[src/rtl/tx_ordering_scheduler_if.sv]
// Handshake bundle between request sources, the ordering scheduler
// and the TX arbiter.
interface tx_ordering_scheduler_if #(
    parameter int DEPTH = 8,
    parameter int ID_W  = 16,
    parameter int TAG_W = 8
);
    localparam int OW = $clog2(DEPTH + 1);

    logic             in_valid;
    logic             in_ready;
    logic [1:0]       in_class;
    logic             in_ro;
    logic             in_ido;
    logic [ID_W-1:0]  in_id;
    logic             in_comp_typ;
    logic [TAG_W-1:0] in_tag;
    logic [2:0]       credit_ok;
    logic             out_valid;
    logic             out_ready;
    logic [1:0]       out_class;
    logic [TAG_W-1:0] out_tag;
    logic             out_bypass;
    logic [OW-1:0]    occupancy;

    modport master (
        output in_valid, in_class, in_ro, in_ido, in_id,
        output in_comp_typ, in_tag, credit_ok, out_ready,
        input  in_ready, out_valid, out_class, out_tag,
        input  out_bypass, occupancy
    );

    modport slave (
        input  in_valid, in_class, in_ro, in_ido, in_id,
        input  in_comp_typ, in_tag, credit_ok, out_ready,
        output in_ready, out_valid, out_class, out_tag,
        output out_bypass, occupancy
    );
endinterface

[src/rtl/tx_ordering_scheduler.sv]
// Age-ordered, credit-aware TLP scheduler applying PCIe pass rules
// with a bounded bypass count protecting the head entry.
module tx_ordering_scheduler #(
    parameter int DEPTH      = 8,
    parameter int ID_W       = 16,
    parameter int TAG_W      = 8,
    parameter int MAX_BYPASS = 4
) (
    input logic                    clk,
    input logic                    arst,
    tx_ordering_scheduler_if.slave bus
);
    localparam int IW = $clog2(DEPTH);
    localparam int OW = $clog2(DEPTH + 1);
    localparam int BW = (MAX_BYPASS > 0) ? $clog2(MAX_BYPASS + 1) : 1;

    localparam logic [1:0] C_P   = 2'b01;
    localparam logic [1:0] C_NP  = 2'b10;
    localparam logic [1:0] C_CPL = 2'b11;

    typedef struct packed {
        logic [1:0]       cls;
        logic             ro;
        logic             ido;
        logic [ID_W-1:0]  id;
        logic             comp_typ;
        logic [TAG_W-1:0] tag;
    } ent_t;

    ent_t             ent_q [DEPTH];
    ent_t             ent_d [DEPTH];
    logic [DEPTH-1:0] val_q, val_d;
    logic [OW-1:0]    occ_q, occ_d;
    logic [BW-1:0]    byp_q, byp_d;

    logic [DEPTH-1:0] elig;
    logic             gnt;
    logic [IW-1:0]    gnt_idx;
    logic             push, pop;
    logic [IW-1:0]    wr_idx;
    ent_t             new_e;

    function automatic logic has_credit(logic [1:0] c, logic [2:0] cr);
        case (c)
            C_P:     return cr[0];
            C_NP:    return cr[1];
            C_CPL:   return cr[2];
            default: return 1'b0;
        endcase
    endfunction

    // May younger y overtake older o?
    function automatic logic pass_f(ent_t o, ent_t y);
        logic rop, idp;
        rop = o.ro && y.ro;
        idp = o.ido && y.ido && (o.id != y.id);
        if (y.cls == C_CPL) begin
            case (o.cls)
                C_P:     return rop || y.comp_typ || idp;
                C_CPL:   return o.id != y.id;
                default: return 1'b1;
            endcase
        end
        return (o.cls == C_P) ? (rop || idp) : 1'b1;
    endfunction

    always_comb begin
        for (int i = 0; i < DEPTH; i++) begin
            elig[i] = val_q[i] && has_credit(ent_q[i].cls, bus.credit_ok);
            for (int j = 0; j < i; j++) begin
                if (val_q[j] && !pass_f(ent_q[j], ent_q[i])) elig[i] = 1'b0;
            end
        end
    end

    always_comb begin
        gnt     = 1'b0;
        gnt_idx = '0;
        if (byp_q == BW'(MAX_BYPASS)) begin
            gnt = elig[0];
        end else begin
            for (int i = DEPTH - 1; i >= 0; i--) begin
                if (elig[i]) begin
                    gnt     = 1'b1;
                    gnt_idx = IW'(i);
                end
            end
        end
    end

    assign bus.in_ready   = (occ_q != OW'(DEPTH));
    assign bus.out_valid  = gnt;
    assign bus.out_class  = gnt ? ent_q[gnt_idx].cls : 2'b00;
    assign bus.out_tag    = gnt ? ent_q[gnt_idx].tag : '0;
    assign bus.out_bypass = gnt && (gnt_idx != '0);
    assign bus.occupancy  = occ_q;

    assign push   = bus.in_valid && bus.in_ready;
    assign pop    = gnt && bus.out_ready;
    assign wr_idx = IW'(occ_q) - IW'(pop);
    assign new_e  = {bus.in_class, bus.in_ro, bus.in_ido, bus.in_id,
                     bus.in_comp_typ, bus.in_tag};

    always_comb begin
        ent_d = ent_q;
        val_d = val_q;
        occ_d = occ_q + OW'(push) - OW'(pop);
        byp_d = byp_q;
        if (pop) begin
            for (int i = 0; i < DEPTH - 1; i++) begin
                if (i >= int'(gnt_idx)) begin
                    ent_d[i] = ent_q[i+1];
                    val_d[i] = val_q[i+1];
                end
            end
            val_d[DEPTH-1] = 1'b0;
            if (gnt_idx == '0)
                byp_d = '0;
            else if (byp_q != BW'(MAX_BYPASS))
                byp_d = byp_q + BW'(1);
        end
        // Tail write lands after the shift so age order holds
        if (push) begin
            ent_d[wr_idx] = new_e;
            val_d[wr_idx] = 1'b1;
        end
    end

    always_ff @(posedge clk or posedge arst) begin
        if (arst) begin
            val_q <= '0;
            occ_q <= '0;
            byp_q <= '0;
            for (int i = 0; i < DEPTH; i++) ent_q[i] <= '0;
        end else begin
            val_q <= val_d;
            occ_q <= occ_d;
            byp_q <= byp_d;
            ent_q <= ent_d;
        end
    end
endmodule

[src/flat_wrapper.sv]
// flat-port wrapper written by rule: the top's interface ports become plain ports
module tx_ordering_scheduler_flat 
#(
    parameter int DEPTH      = 8,
    parameter int ID_W       = 16,
    parameter int TAG_W      = 8,
    parameter int MAX_BYPASS = 4
)
  (clk, arst, bus_in_valid, bus_in_class, bus_in_ro, bus_in_ido, bus_in_id, bus_in_comp_typ, bus_in_tag, bus_credit_ok, bus_out_ready, bus_in_ready, bus_out_valid, bus_out_class, bus_out_tag, bus_out_bypass, bus_occupancy);
  tx_ordering_scheduler_if #(.DEPTH(DEPTH), .ID_W(ID_W), .TAG_W(TAG_W)) bus_i ();
  input logic clk;
  input logic arst;
  input wire logic [$bits(bus_i.in_valid)-1:0] bus_in_valid;
  input wire logic [$bits(bus_i.in_class)-1:0] bus_in_class;
  input wire logic [$bits(bus_i.in_ro)-1:0] bus_in_ro;
  input wire logic [$bits(bus_i.in_ido)-1:0] bus_in_ido;
  input wire logic [$bits(bus_i.in_id)-1:0] bus_in_id;
  input wire logic [$bits(bus_i.in_comp_typ)-1:0] bus_in_comp_typ;
  input wire logic [$bits(bus_i.in_tag)-1:0] bus_in_tag;
  input wire logic [$bits(bus_i.credit_ok)-1:0] bus_credit_ok;
  input wire logic [$bits(bus_i.out_ready)-1:0] bus_out_ready;
  output wire logic [$bits(bus_i.in_ready)-1:0] bus_in_ready;
  output wire logic [$bits(bus_i.out_valid)-1:0] bus_out_valid;
  output wire logic [$bits(bus_i.out_class)-1:0] bus_out_class;
  output wire logic [$bits(bus_i.out_tag)-1:0] bus_out_tag;
  output wire logic [$bits(bus_i.out_bypass)-1:0] bus_out_bypass;
  output wire logic [$bits(bus_i.occupancy)-1:0] bus_occupancy;
  assign bus_i.in_valid = bus_in_valid;
  assign bus_i.in_class = bus_in_class;
  assign bus_i.in_ro = bus_in_ro;
  assign bus_i.in_ido = bus_in_ido;
  assign bus_i.in_id = bus_in_id;
  assign bus_i.in_comp_typ = bus_in_comp_typ;
  assign bus_i.in_tag = bus_in_tag;
  assign bus_i.credit_ok = bus_credit_ok;
  assign bus_i.out_ready = bus_out_ready;
  assign bus_in_ready = bus_i.in_ready;
  assign bus_out_valid = bus_i.out_valid;
  assign bus_out_class = bus_i.out_class;
  assign bus_out_tag = bus_i.out_tag;
  assign bus_out_bypass = bus_i.out_bypass;
  assign bus_occupancy = bus_i.occupancy;
  tx_ordering_scheduler #(.DEPTH(DEPTH), .ID_W(ID_W), .TAG_W(TAG_W), .MAX_BYPASS(MAX_BYPASS)) u_core (.clk(clk), .arst(arst), .bus(bus_i));
endmodule
[config.mk]
export PLATFORM = asap7
export DESIGN_NAME = tx_ordering_scheduler_flat
export DESIGN_NICKNAME = d
export VERILOG_FILES = /design/src/rtl/tx_ordering_scheduler_if.sv /design/src/rtl/tx_ordering_scheduler.sv /design/src/flat_wrapper.sv
export SDC_FILE = /design/constraint.sdc
export NUM_CORES = 1
export LEC_CHECK = 0
export BUFFER_PORTS_ARGS = -buffer_cell BUFx2_ASAP7_75t_R
export CAP_MARGIN = 20
export CORE_MARGIN = 1
export CORE_UTILIZATION = 25
export CORNER = BC
export CTS_BUF_LIST = BUFx2_ASAP7_75t_R
export DETAILED_ROUTE_END_ITERATION = 16
export PLACE_DENSITY = 0.45
export SYNTH_ARGS = -nofsm -noshare
export SYNTH_HDL_FRONTEND = slang
export SYNTH_SLANG_ARGS = --single-unit
[constraint.sdc]
# times in ps, capacitances in fF
create_clock -name clk -period 1170 [get_ports clk]
set_input_delay 175.5 -clock clk [delete_from_list [all_inputs] [get_ports clk]]
set_output_delay 175.5 -clock clk [all_outputs]
set_load 0.5 [all_outputs]
* Word-level counts from Yosys, hierarchy flattened
Cells that the tools add are included.
** Storage, ports and cells
- Word-level logic and storage cells :: 569
- Flip-flop bits (word level) :: 247
- Input bits :: 36
** Cells by class
- $add $sub $neg :: 4
- Mux-type cells :: 203
- Eq/ne operators :: 55
- Bitwise operators :: 3
- Reduce and logical (&&, ||, !) cells :: 241
- Magnitude comparators :: 12
** Operators with widths (count)
- $ne 16x16->1 :: 28
- $mux 29 :: 10
- $bwmux 232 :: 1
- $mux 232 :: 1
- $mux 203 :: 1
- $mux 1 :: 136
- $logic_and 1x1->1 :: 125
- $bmux 29 s3 :: 1
- $demux 29 s3 :: 1
- $logic_or 1x1->1 :: 84
- $pmux 1 s2 :: 28
- $mux 3 :: 11
- $eq 2x2->1 const B :: 16
- $logic_not 1->1 :: 28
- $mux 8 :: 3
- $pmux 1 s3 :: 8
- $eq 2x1->1 const B :: 8
- $ge 3x3->1 const A :: 3
- $ge 4x4->1 const B :: 2
- $not 3->4 :: 2
- $or 8x8->8 :: 1
- $ge 1x3->1 const A :: 2
- $ge 2x3->1 const A :: 2
- $add 4x1->4 :: 1
- other kinds (15) :: 15

* Logic depth before layout (Yosys ltp)
Gate-level depths: netlist of the first run.
- Depth in word-level cells :: 33
- Gate-level depth with buffers :: 18

* Worst setup path after synthesis of the first run
No wires, ideal clock.
- Path kind :: input -> output
- From :: input port bus_credit_ok[0]
- To :: output port bus_out_tag[2]
- Cell stages on the path :: 13
- Required time :: 994.5 ps
- Buffers on the path :: 3
- Setup slack :: 557.0 ps
- Data arrival time :: 437.5 ps
- Cell sequence :: BUFx2 -> AND3x1 -> AOI21x1 -> OR3x1 -> AO221x1 -> AO211x2 -> AO221x1 -> AO21x1 -> BUFx2 -> BUFx2 -> AND2x2 -> OAI21x1 -> OA222x2
** Between the ends
- Cells in the longest elaborated chain, start to end :: 23
- Elaborated cells on any way between the ends :: 67
** RTL lines
- from (decl) :: line flat_wrapper.sv:20 : input wire logic [$bits(bus_i.credit_ok)-1:0] bus_credit_ok;
- $pmux 1 s3 :: line tx_ordering_scheduler.sv:44 : case (c)
- $logic_and 1x1->1 :: line tx_ordering_scheduler.sv:69 : elig[i] = val_q[i] && has_credit(ent_q[i].cls, bus.credit_ok);
- $mux 1 (7 in a row) :: line tx_ordering_scheduler.sv:71 : if (val_q[j] && !pass_f(ent_q[j], ent_q[i])) elig[i] = 1'b0;
- $mux 3 (8 in a row) :: line tx_ordering_scheduler.sv:83 : if (elig[i]) begin
- $mux 3 :: line tx_ordering_scheduler.sv:79 : if (byp_q == BW'(MAX_BYPASS)) begin
- $not 3->4 (implied by the code) :: line tx_ordering_scheduler.sv:94 : assign bus.out_tag = gnt ? ent_q[gnt_idx].tag : '0;
- $bmux 29 s3 :: line tx_ordering_scheduler.sv:94
- $mux 29 (2 in a row)
- $mux 8 (*) :: line tx_ordering_scheduler.sv:94
- to (decl) :: line flat_wrapper.sv:25 : output wire logic [$bits(bus_i.out_tag)-1:0] bus_out_tag;
Every way passes the cells marked *; elsewhere a longest branch is shown, timed or not. The select of a mux whose other input is x is not followed.

* Worst setup path in the final report of the first run
- From :: register u_core.ent_q[39] (netlist name)
- To :: output port bus_out_tag[5]
** Between the ends
- Cells in the longest elaborated chain, start to end :: 27
- Elaborated cells on any way between the ends :: 100
** RTL lines
- from (decl) :: line tx_ordering_scheduler.sv:30 : ent_t ent_q [DEPTH];
- from (signal assigned) :: line tx_ordering_scheduler.sv:139 : ent_q <= ent_d;
- $ne 16x16->1 :: line tx_ordering_scheduler.sv:56, tx_ordering_scheduler.sv:60
- $logic_and 1x1->1 :: line tx_ordering_scheduler.sv:56 : idp = o.ido && y.ido && (o.id != y.id);
- $logic_or 1x1->1 :: line tx_ordering_scheduler.sv:59 : C_P: return rop || y.comp_typ || idp;
- $pmux 1 s2 :: line tx_ordering_scheduler.sv:58 : case (o.cls)
- $mux 1 :: line tx_ordering_scheduler.sv:57 : if (y.cls == C_CPL) begin
- $mux 1 :: line tx_ordering_scheduler.sv:64 : return (o.cls == C_P) ? (rop || idp) : 1'b1;
- $logic_not 1->1 :: line tx_ordering_scheduler.sv:71
- $logic_and 1x1->1 :: line tx_ordering_scheduler.sv:71
- $mux 1 (6 in a row) :: line tx_ordering_scheduler.sv:71
- $mux 3 (7 in a row) :: line tx_ordering_scheduler.sv:83
- $mux 3 :: line tx_ordering_scheduler.sv:79
- $not 3->4 (implied by the code) :: line tx_ordering_scheduler.sv:94
- $bmux 29 s3 :: line tx_ordering_scheduler.sv:94
- $mux 29 (2 in a row)
- $mux 8 (*) :: line tx_ordering_scheduler.sv:94
Marks and branches as above.

==> results of run 1 <==
-- metrics by stage --
step                worst slack [ps]  total power [mW]  hold WS (ps)
floorplan                        527              3.51          38.4
global placement                 482              3.83          43.3
detailed placement               482              3.85          43.6
CTS                              437              4.07          43.7
global route                     412              4.21          46.1
finish                           427              4.12          43.9
-- placed cells by master (no fill, tap or decap), types with 18 or more instances in the layout --
| cell type | count |
|---|---|
| TIEHIx1 | 246 |
| NOR2x1 | 23 |
| AND4x1 | 68 |
| OR4x1 | 18 |
| INVx1 | 123 |
| AO21x1 | 95 |
| AND5x1 | 38 |
| AND3x1 | 81 |
| AO221x1 | 94 |
| OR3x1 | 30 |
| AND2x2 | 98 |
| AO31x2 | 58 |
| NAND2x1 | 141 |
| XNOR2x2 | 377 |
| BUFx3 | 23 |
| OR2x2 | 35 |
| DFFASRHQNx1 | 246 |
| OA21x2 | 67 |
| AOI211x1 | 63 |
| XOR2x2 | 55 |
| BUFx2 | 121 |
| OA211x2 | 175 |
| OAI21x1 | 106 |
-- critical path, cell delays in order (launching register included) --
cell and delay (ps):
DFFASRHQNx1 86, XNOR2x2 35, AND4x1 21, AND5x1 33
AND4x1 24, OR4x1 18, AOI211x1 24, AO221x1 32
AO21x2 63, AND2x2 45, OAI21x1 10, OA222x2 27
BUFx2 13
-- where the power goes --
part | internal (mW) | switching (mW) | total, mW
Combinational | 1.61 | 1.16 | 2.77
Clock | 0.0826 | 0.138 | 0.220
Sequential | 0.584 | 0.547 | 1.13
Total | 2.28 | 1.84 | 4.12
-- registers in the layout (all words and copies together), names as in the netlist --
register and count:
u_core.bus.occupancy 4, u_core.byp_q 3, u_core.ent_q 231, u_core.val_q 8
-- final cells by class --
| cell class | instances | area (µm²) | area share |
|---|---|---|---|
| Clock buffer | 69 | 5.03 | 0.0143 |
| Clock inverter | 17 | 1.31 | 0.00374 |
| Inverter | 124 | 5.45 | 0.0155 |
| Multi-Input combinational cell | 1719 | 219 | 0.623 |
| Sequential cell | 246 | 93.3 | 0.265 |
| Tap cell | 341 | 9.94 | 0.0283 |
| Tie cell | 246 | 10.8 | 0.0306 |
| Timing Repair Buffer | 79 | 6.68 | 0.0190 |
-- worst min path at each step --
stage	from	to
after global placement	u_core.val_q[7]	u_core.val_q[7]
after global routing	u_core.val_q[7]	u_core.val_q[7]
after CTS	u_core.val_q[7]	u_core.val_q[7]
final	u_core.val_q[7]	u_core.val_q[7]
after floorplan	u_core.val_q[7]	u_core.val_q[7]
after detailed placement	u_core.val_q[7]	u_core.val_q[7]
-- cell usage after synthesis (all sizes together) --
cell,instances,area share
OAI22,2,0.00085
OA21,67,0.020
AND2,98,0.025
AOI211,63,0.032
AOI221,3,0.0018
AOI21,15,0.0051
AO21,96,0.025
OR5,3,0.0010
OA222,10,0.0051
OA211,175,0.060
AND5,40,0.015
NOR3,1,0.00047
AOI22,9,0.0038
AO33,1,0.00043
AO221,94,0.040
BUF,303,0.072
AND4,68,0.020
AO211,3,0.0020
AO31,58,0.040
FA,1,0.00060
AO22,13,0.0051
TIEHI,1,0.00013
OAI21,106,0.036
NOR2,23,0.0059
OR4,19,0.0057
NAND3,3,0.0014
OR3,30,0.0077
OR2,35,0.0089
OA22,1,0.00043
NAND2,144,0.037
AO32,14,0.0048
XOR2,55,0.026
DFFASRHQN,246,0.27
XNOR2,387,0.18
AND3,81,0.021
OA31,1,0.00064
INV,124,0.016
-- routing by layer --
layer | GRT usage | vias to the layer above | wire length [µm]
M7 | 0 | - | 0
M6 | 0 | 0 | 0
M5 | 0.0212 | 0 | 408
M4 | 0.0258 | 254 | 1300
M3 | 0.195 | 2427 | 6210
M2 | 0.238 | 16315 | 5190
M1 | - | 8393 | -
-- logic make-up (layout without fill, tap and decap cells) --
family                   Yosys count  after routing  synth area share
flip-flops                       246            246             0.272
buffers and inverters            427            289            0.0883
adder cells (fa/ha/maj)            1              1          0.000596
other                              1            246          0.000128
AND/OR/NAND/NOR                  545            545             0.149
AO/OA/AOI/OAI                    731            731             0.282
XOR/XNOR                         442            442             0.208
==> run_results.csv, run 1 <==
group,metric,value,unit
critical_path,crit_path_start_kind,"flop",
floorplanning,ios,53,
critical_path,endpoint,"bus_out_tag[5]",
critical_path,rrSetupSlack,559,ps
timing,fin_crit,743,ps
synthesis,ys_seq_elements,246,
synthesis,ys_types,45,
timing,final_hold_viol_count,0,
critical_path,timing.rr.end,"u_core.ent_q[130]",
timing,setup_violations,0,
finish,antenna-diode-count,0,
detailed_routing,drc,0,
grt,grt.overflow.total,0,
grt,grt_pass1_vias,22214,
finish,drive_gt1_frac,0.422,
floorplanning,die_h,39.0,µm
clock_tree,cts_tree,"built",
clock_tree,clockBufferDepth,3,
timing,rsz0062_at_grt,"no",
detailed_routing,dr.pass1.iters,5,
timing,relSlewSlack,0.252,
detailed_routing,antenna_left,0,
timing,tns,0,ps
placed_design,placed_area,345,µm²
placed_design,io_buffers,52,
grt,grt_max_degree,95,
floorplanning,die_w,39.0,µm
placed_design,hpwlAfterDp,8.88,mm
critical_path,rr_worst_depth,11,
clock_tree,root_buffer,"BUFx2",
clock_tree,cts_hold_buf,0,
critical_path,required,995,ps
grt,grt_pass1_wl,17.4,mm
placed_design,place.gp.congestion,0.619,
clock_tree,h-tree-depth,2,
timing,fin_crit_sh,0.635,
synthesis,syn_inst,2393,
flow_run,cap_violations,0,
timing,slew_viol_final,0,
synthesis,ys_seq_area_frac,0.272,
detailed_routing,wl,13.1,mm
finish,nNetsFinal,2501,
floorplanning,initial_core_util,0.252,
critical_path,cp_max_fo,58,
detailed_routing,wl_per_cell,4.62,µm
critical_path,arrival,567,ps
detailed_routing,via_count,27389,
clock_tree,insertion_delay,87,ps
finish,fillers,5880,
clock_tree,cts_setup_buffers,0,
run_status,status,"complete, no violations",
placed_design,placedCellCount,2754,
timing,max_freq,1.35,GHz
finish,instances_no_fill,2841,
synthesis,postSynthAreaPerCell,0.143,µm²
floorplanning,dieArea,1520,µm²
grt,grtUsageTotal,0.0985,
synthesis,netlist_area,342,µm²
clock_tree,cts_resized,0,
clock_tree,cts_buffers,48,
timing,fin_worst_skew,11.9,ps
clock_tree,clock_sinks,246,
power,p_per_area,11700,nW/µm²
finish,area_growth,2.60,%
critical_path,reg2reg_from,"u_core.ent_q[169]",
finish,fin_area,351,µm²
floorplanning,core_area,1360,µm²
clock_tree,path_clk_slew,19,ps
timing,worst_slew_pin_slew,239,ps
detailed_routing,drtIter0Drc,733,
synthesis,yosysWarnings,1,
worst_hold_path,hold_depth,1,
power,peakVddDrop,3.03,mV
detailed_routing,vias_per_cell,9.64,
critical_path,crit_type,"flop to output port",
critical_path,critPathCaptureType,"output port",
critical_path,startpoint,"u_core.ent_q[39]",
floorplanning,rows,136,
power,p_leak,200,nW
finish,fin_util,0.259,
worst_hold_path,hold_class,"flop to flop",
Power figures use the tool's default switching activity.
==> inputs of run 2 (changes only) <==
--- a/config.mk
+++ b/config.mk
@@ -5,6 +5,7 @@
 export SDC_FILE = /design/constraint.sdc
 export NUM_CORES = 1
 export LEC_CHECK = 0
+export ABC_AREA = 1
 export BUFFER_PORTS_ARGS = -buffer_cell BUFx2_ASAP7_75t_R
 export CAP_MARGIN = 20
 export CORE_MARGIN = 1
==> constraint.sdc (replaced) <==
# times in ps, capacitances in fF
create_clock -name clk -period 710 [get_ports clk]
set_input_delay 106.5 -clock clk [delete_from_list [all_inputs] [get_ports clk]]
set_output_delay 106.5 -clock clk [all_outputs]
set_load 0.5 [all_outputs]
==> run 2 against run 1 <==
  * Clock-buffer cell count down 4
  * Design area is 17% higher
  * Critical path depth grew 5
  * Clock skew increased by 1.5 ps
  * Register-to-register slack worse by 460 ps
  * Flip-flop and latch count did not move
  * Synthesized cell count is 33% higher
  * Routed wire length fell by 6.3%
  * Sequential share of layout area fell by 3.8 points
  * Utilization increased by 0.051 points
  * Cell count increased by 30%
  * Non-clock buffer count grew 34
  * Largest cell class unchanged
==> run_results.csv, run 2 <==
group,metric,value,unit
detailed_routing,antenna_left,0,
critical_path,required,604,ps
flow_run,cap_violations,0,
critical_path,timing.rr.end,"u_core.ent_q[222]",
timing,fin_hold_ws,29.2,ps
finish,mostFrequentLayoutCell,"NAND2x1",
synthesis,synth_top_area_frac,0.236,
timing,setup_ws,60.8,ps
critical_path,path_buf_inv,4,
critical_path,cp_cell_sequence,"INVx1, NAND2x1, AND3x1, AND4x1, AOI21x1, AO21x1, AND2x2, INVx1, OAI21x1, AOI21x1, NOR2x1, BUFx3, AO21x1, AOI21x1, OAI21x1, AOI21x1, BUFx2",
detailed_routing,m2_length,5.29,mm
worst_hold_path,hold_class,"primary input to flop",
synthesis,yosysWarnings,1,
critical_path,crit_family,"compound AO/OA/AOI/OAI gates",
critical_path,arrival,543,ps
critical_path,critPathCaptureType,"output port",
detailed_routing,wl_per_cell,3.32,µm
critical_path,crit_type,"flop to output port",
timing,relSlewSlack,0.200,
detailed_routing,m3_length,6.16,mm
synthesis,ys_seq_area_frac,0.236,
detailed_routing,drc,0,
run_status,status,"complete, no violations",
placed_design,pre_cts_ws,101,ps
finish,instances_no_fill,3698,
timing,fin_crit,649,ps
grt,grt_max_degree,57,
timing,setup_violations,0,
detailed_routing,via_count,27634,
clock_tree,clockBufferDepth,3,
timing,max_freq,1.54,GHz
critical_path,critical_path.max_stage_delay,76,ps
detailed_routing,drtIter0Drc,337,
clock_tree,insertion_delay,90,ps
placed_design,placedCellCount,3622,
detailed_routing,wl_m4,674,µm
finish,mostFrequentLayoutCells,"NAND2x1, INVx1, NOR2x1, XOR2x2, OAI21x1",
timing,final_hold_viol_count,0,
finish,nNetsFinal,3343,
clock_tree,clock_sinks,246,
synthesis,syn_inst,3171,
grt,grt_pass1_vias,23405,
placed_design,io_buffers,52,
placed_design,hpwlAfterDp,8.78,mm
floorplanning,core_area,1580,µm²
grt,grtUsageTotal,0.0823,
synthesis,synth_most_common_cell,"NAND2x1",
detailed_routing,wl,12.3,mm
floorplanning,initial_core_util,0.251,
clock_tree,cts_tree,"built",
finish,antenna-diode-count,0,
floorplanning,die_w,41.8,µm
critical_path,crit_path_top_delay_cell,"DFFASRHQNx1",
floorplanning,rows,147,
timing,fin_worst_skew,13.5,ps
timing,fin_crit_sh,0.914,
critical_path,rr_worst_depth,23,
detailed_routing,dr.pass1.iters,4,
detailed_routing,vias_per_cell,7.47,
grt,grt.overflow.total,0,
critical_path,cp_max_fo,51,
floorplanning,die_h,41.8,µm
finish,area_growth,3.46,%
finish,drive_gt1_frac,0.237,
timing,tns,0,ps
synthesis,postSynthAreaPerCell,0.125,µm²
clock_tree,path_clk_slew,18,ps
synthesis,ys_types,37,
critical_path,reg2reg_from,"u_core.ent_q[11]",
critical_path,crit_path_start_kind,"flop",
critical_path,cp.depth,17,
critical_path,cp_common_cell,"AOI21x1",
synthesis,yosysTopAreaCell,"DFFASRHQNx1",
clock_tree,h-tree-depth,2,
synthesis,ys.flop_type,"DFFASRHQNx1",
synthesis,synthTopCellsByArea,"DFFASRHQNx1, NAND2x1, XOR2x2",
critical_path,rrSetupSlack,103,ps
timing,slew_viol_final,0,
finish,largest_reg_flops,231,
synthesis,ys_seq_elements,246,
clock_tree,cts_buffers,50,
clock_tree,root_buffer,"BUFx2",
synthesis,synth_top_cells_by_count,"NAND2x1, INVx1, NOR2x1",
critical_path,endpoint,"bus_out_tag[4]",
timing,rsz0062_at_grt,"no",
grt,grt_pass1_wl,16.9,mm
synthesis,async_reset_ff_frac,1.00,
finish,largest-register,"u_core.ent_q",
placed_design,place.gp.congestion,0.593,
synthesis,netlist_area,396,µm²
critical_path,startpoint,"u_core.ent_q[158]",
timing,worst_slew_pin_slew,256,ps
floorplanning,dieArea,1750,µm²
floorplanning,ios,53,
## run 2: changes by cell type after synthesis, moves of 131 or more
cell / before / now
INVx1: 124 / 325
XNOR2x2: 376 / 168
OA211x2: 175 / 6
NOR2x1: 23 / 317
OAI21x1: 106 / 270
AOI21x1: 15 / 146
XOR2x2: 55 / 310
NAND2x1: 141 / 598
## run 2: stage by stage
step	util	cell area [µm²]
floorplan	-	406
global placement	0.256	404
detailed placement	0.256	404
CTS	0.260	409
global route	0.260	409
finish	0.260	409
## run 2: worst min-delay path by stage
stage | start | endpoint | slack, ps | cells past startpoint
after floorplan | u_core.val_q[6] | u_core.val_q[6] | 37 | 1
after global routing | bus_in_tag[0] | u_core.ent_q[29] | 12 | 3
final | bus_in_tag[0] | u_core.ent_q[29] | 29 | 3
after global placement | u_core.val_q[6] | u_core.val_q[6] | 38 | 1
after detailed placement | u_core.val_q[6] | u_core.val_q[6] | 38 | 1
after CTS | bus_in_tag[0] | u_core.ent_q[29] | 17 | 3
## run 2: cell families after synthesis
logic type               after synthesis  share of synthesized area
AND/OR/NAND/NOR                     1212                      0.283
AO/OA/AOI/OAI                        626                      0.191
other                                  1                   0.000111
XOR/XNOR                             478                      0.194
flip-flops                           246                      0.236
adder cells (fa/ha/maj)                1                   0.000516
buffers and inverters                607                     0.0959
## run 2: worst register-to-register path: stages (launching register included)
cell and delay, ps:
DFFASRHQNx1 80, XOR2x2 49, NOR2x1 10, NAND2x1 12, NOR2x1 18, NAND2x2 16, NOR2x1 11, NOR2x1 10
AOI21x1 8, NOR2x1 13, NAND2x2 12, NAND2x2 13, NOR2x1 16, NOR2x1 11, BUFx3 28, INVx2 40
NAND2x2 31, NOR2x2 36, NAND2x1 37, INVx2 37, AOI21x1 26, BUFx3 36, NAND2x1 29, OAI21x1 8
## run 2: layout make-up
class                           instances  area (µm²)
Fill cell                            7328        1170
Inverter                              332        14.7
Multi-Input combinational cell       2317         264
Timing Repair Buffer                  113        9.83
Clock inverter                         11       0.948
Clock buffer                           65        4.74
Sequential cell                       246        93.3
Tie cell                              246        10.8
Tap cell                              368        10.7
## run 2: layer usage
layer | track usage | part of all wire | vias up
M7 | 0 | 0 | -
M1 | - | - | 9947
M6 | 0 | 0 | 0
M5 | 0.00865 | 0.012 | 0
M4 | 0.0140 | 0.055 | 127
M3 | 0.172 | 0.50 | 1079
M2 | 0.202 | 0.43 | 16481
## run 2: timing repair
item / in CTS / in global routing
setup buffers: 0 / 0
resized for setup: 0 / 1
setup endpoints to repair: 0 / 8
hold buffers: 0 / 0
Power of run 2 is left out: the tool's default activity adds up to more than one toggle a clock period on the data nets, which glitch-free logic cannot reach.
==> inputs of run 3 (changes only) <==
--- a/config.mk
+++ b/config.mk
@@ -8,12 +8,14 @@
 export ABC_AREA = 1
 export BUFFER_PORTS_ARGS = -buffer_cell BUFx2_ASAP7_75t_R
 export CAP_MARGIN = 20
+export CORE_ASPECT_RATIO = 0.9
 export CORE_MARGIN = 1
 export CORE_UTILIZATION = 25
 export CORNER = BC
-export CTS_BUF_LIST = BUFx2_ASAP7_75t_R
+export CTS_BUF_LIST = BUFx16f_ASAP7_75t_R
 export DETAILED_ROUTE_END_ITERATION = 16
 export PLACE_DENSITY = 0.45
+export SLEW_MARGIN = 10
 export SYNTH_ARGS = -nofsm -noshare
 export SYNTH_HDL_FRONTEND = slang
 export SYNTH_SLANG_ARGS = --single-unit
==> run 3 against run 2 <==
  * Utilization grew 0.13 points
  * Register-to-register slack gained 9.9 ps
  * Cell count shrank 1.8%
  * Clock-buffer cell count shrank 48
  * Clock skew shrank 5.7 ps
  * Worst hold slack gained 9.6 ps
  * Setup slack lost 5.0 ps
  * Critical endpoint is now bus_out_class[0]
  * Die area is essentially flat
  * Maximum frequency shrank 0.77%
==> run_results.csv, run 3 (synthesis gave the netlist of run 2 again) <==
group,metric,value,unit
floorplanning,core_area,1570,µm²
timing,worst_slew_pin_slew,229,ps
critical_path,crit_path_start_kind,"flop",
finish,largest-register,"u_core.ent_q",
finish,drive_gt1_frac,0.226,
clock_tree,cts_hold_buf,0,
finish,largest_reg_flops,231,
grt,grt.overflow.total,0,
finish,antenna-diode-count,0,
floorplanning,die_h,39.7,µm
timing,tns,0,ps
detailed_routing,drc,0,
clock_tree,root_buffer,"BUFx16f",
timing,slew_viol_final,0,
placed_design,io_buffers,52,
clock_tree,cts_resized,0,
detailed_routing,drtIter0Drc,447,
detailed_routing,vias_per_cell,7.53,
critical_path,required,604,ps
clock_tree,clockBufferDepth,3,
floorplanning,ios,53,
clock_tree,path_clk_slew,13,ps
timing,setup_violations,0,
grt,grt_max_degree,75,
finish,area_growth,3.66,%
finish,mostFrequentLayoutCell,"NAND2x1",
detailed_routing,wl_per_cell,3.30,µm
critical_path,crit_type,"flop to output port",
detailed_routing,wl,12.0,mm
timing,setup_ws,55.7,ps
timing,max_freq,1.53,GHz
critical_path,cp_max_fo,25,
critical_path,arrival,548,ps
clock_tree,cts_buffers,17,
floorplanning,initial_core_util,0.252,
floorplanning,rows,139,
clock_tree,cts_setup_buffers,0,
finish,mostFrequentLayoutCells,"NAND2x1, INVx1, NOR2x1, XOR2x2, OAI21x1",
timing,fin_crit,654,ps
flow_run,cap_violations,0,
timing,fin_worst_skew,7.74,ps
finish,fin_util,0.261,
timing,relSlewSlack,0.283,
timing,fin_hold_ws,38.7,ps
run_status,status,"complete, no violations",
grt,grtUsageTotal,0.0801,
grt,grt_pass1_vias,23055,
timing,rsz0062_at_grt,"no",
worst_hold_path,hold_class,"flop to flop",
detailed_routing,via_count,27365,
critical_path,critPathCaptureType,"output port",
detailed_routing,dr.pass1.iters,4,
clock_tree,cts_tree,"built",
floorplanning,dieArea,1750,µm²
placed_design,hpwlAfterDp,8.60,mm
placed_design,place.gp.congestion,0.603,
clock_tree,h-tree-depth,1,
timing,fin_crit_sh,0.921,
clock_tree,clock_sinks,246,
grt,grt_pass1_wl,16.6,mm
placed_design,pre_cts_ws,109,ps
floorplanning,die_w,43.9,µm
finish,nNetsFinal,3311,
detailed_routing,antenna_left,0,
timing,final_hold_viol_count,0,
clock_tree,insertion_delay,63,ps
[run 3: cell types whose count changed in the layout (fill, tap and decap cells not counted), moves of 2 or more]
cell / before / now
BUFx2: 117 / 52
BUFx3: 49 / 47
BUFx16f: 0 / 19
INVx2: 16 / 14
INVx1: 323 / 325
[run 3: stage by stage]
stage | std cells | instance area (µm²)
2_1_floorplan | 3416 | 406
3_3_place_gp | 3599 | 403
3_5_place_dp | 3602 | 404
4_1_cts | 3631 | 410
5_1_grt | 3632 | 410
6_report | 3632 | 410
[run 3: area by class of cell]
cell class	count	area [µm²]
Multi-Input combinational cell	2317	264
Tie cell	246	10.8
Clock buffer	17	5.45
Fill cell	7353	1160
Timing Repair Buffer	114	10.6
Sequential cell	246	93.3
Clock inverter	12	0.831
Inverter	332	14.7
Tap cell	348	10.1
[run 3: final timing paths]
check	from	end	slack [ps]	depth (start not counted)
min in group asynchronous	arst	u_core.ent_q[5]	53	2
hold reg to reg	u_core.val_q[7]	u_core.val_q[7]	39	1
setup / recovery	u_core.ent_q[18]	bus_out_class[0]	56	20
max in group asynchronous	arst	u_core.ent_q[21]	494	4
setup reg to reg	u_core.ent_q[18]	u_core.ent_q[226]	113	23
hold / removal	u_core.val_q[7]	u_core.val_q[7]	39	1
[run 3: routing by layer]
metal | vias to the layer above | wire length (µm) | global-route usage
M1 | 9869 | - | -
M6 | 0 | 0 | 0
M3 | 1052 | 5780 | 0.162
M5 | 0 | 149 | 0.00729
M4 | 73 | 603 | 0.0110
M7 | - | 0 | 0
M2 | 16371 | 5460 | 0.208
[run 3: critical path, cell delays in order (launching register included)]
cell and delay, ps:
DFFASRHQNx1 76, XOR2x2 40, NOR2x1 8, NAND2x1 11, NOR2x1 20, NAND2x1 23
AOI21x1 12, INVx1 10, NAND2x1 8, OAI21x1 13, NAND2x2 10, NAND2x2 11
NAND2x1 9, AOI21x1 9, BUFx3 34, INVx1 83, AO21x1 35, AOI21x1 12
OAI21x1 12, AOI21x1 15, BUFx2 19
Power of run 3 is left out for the same reason.
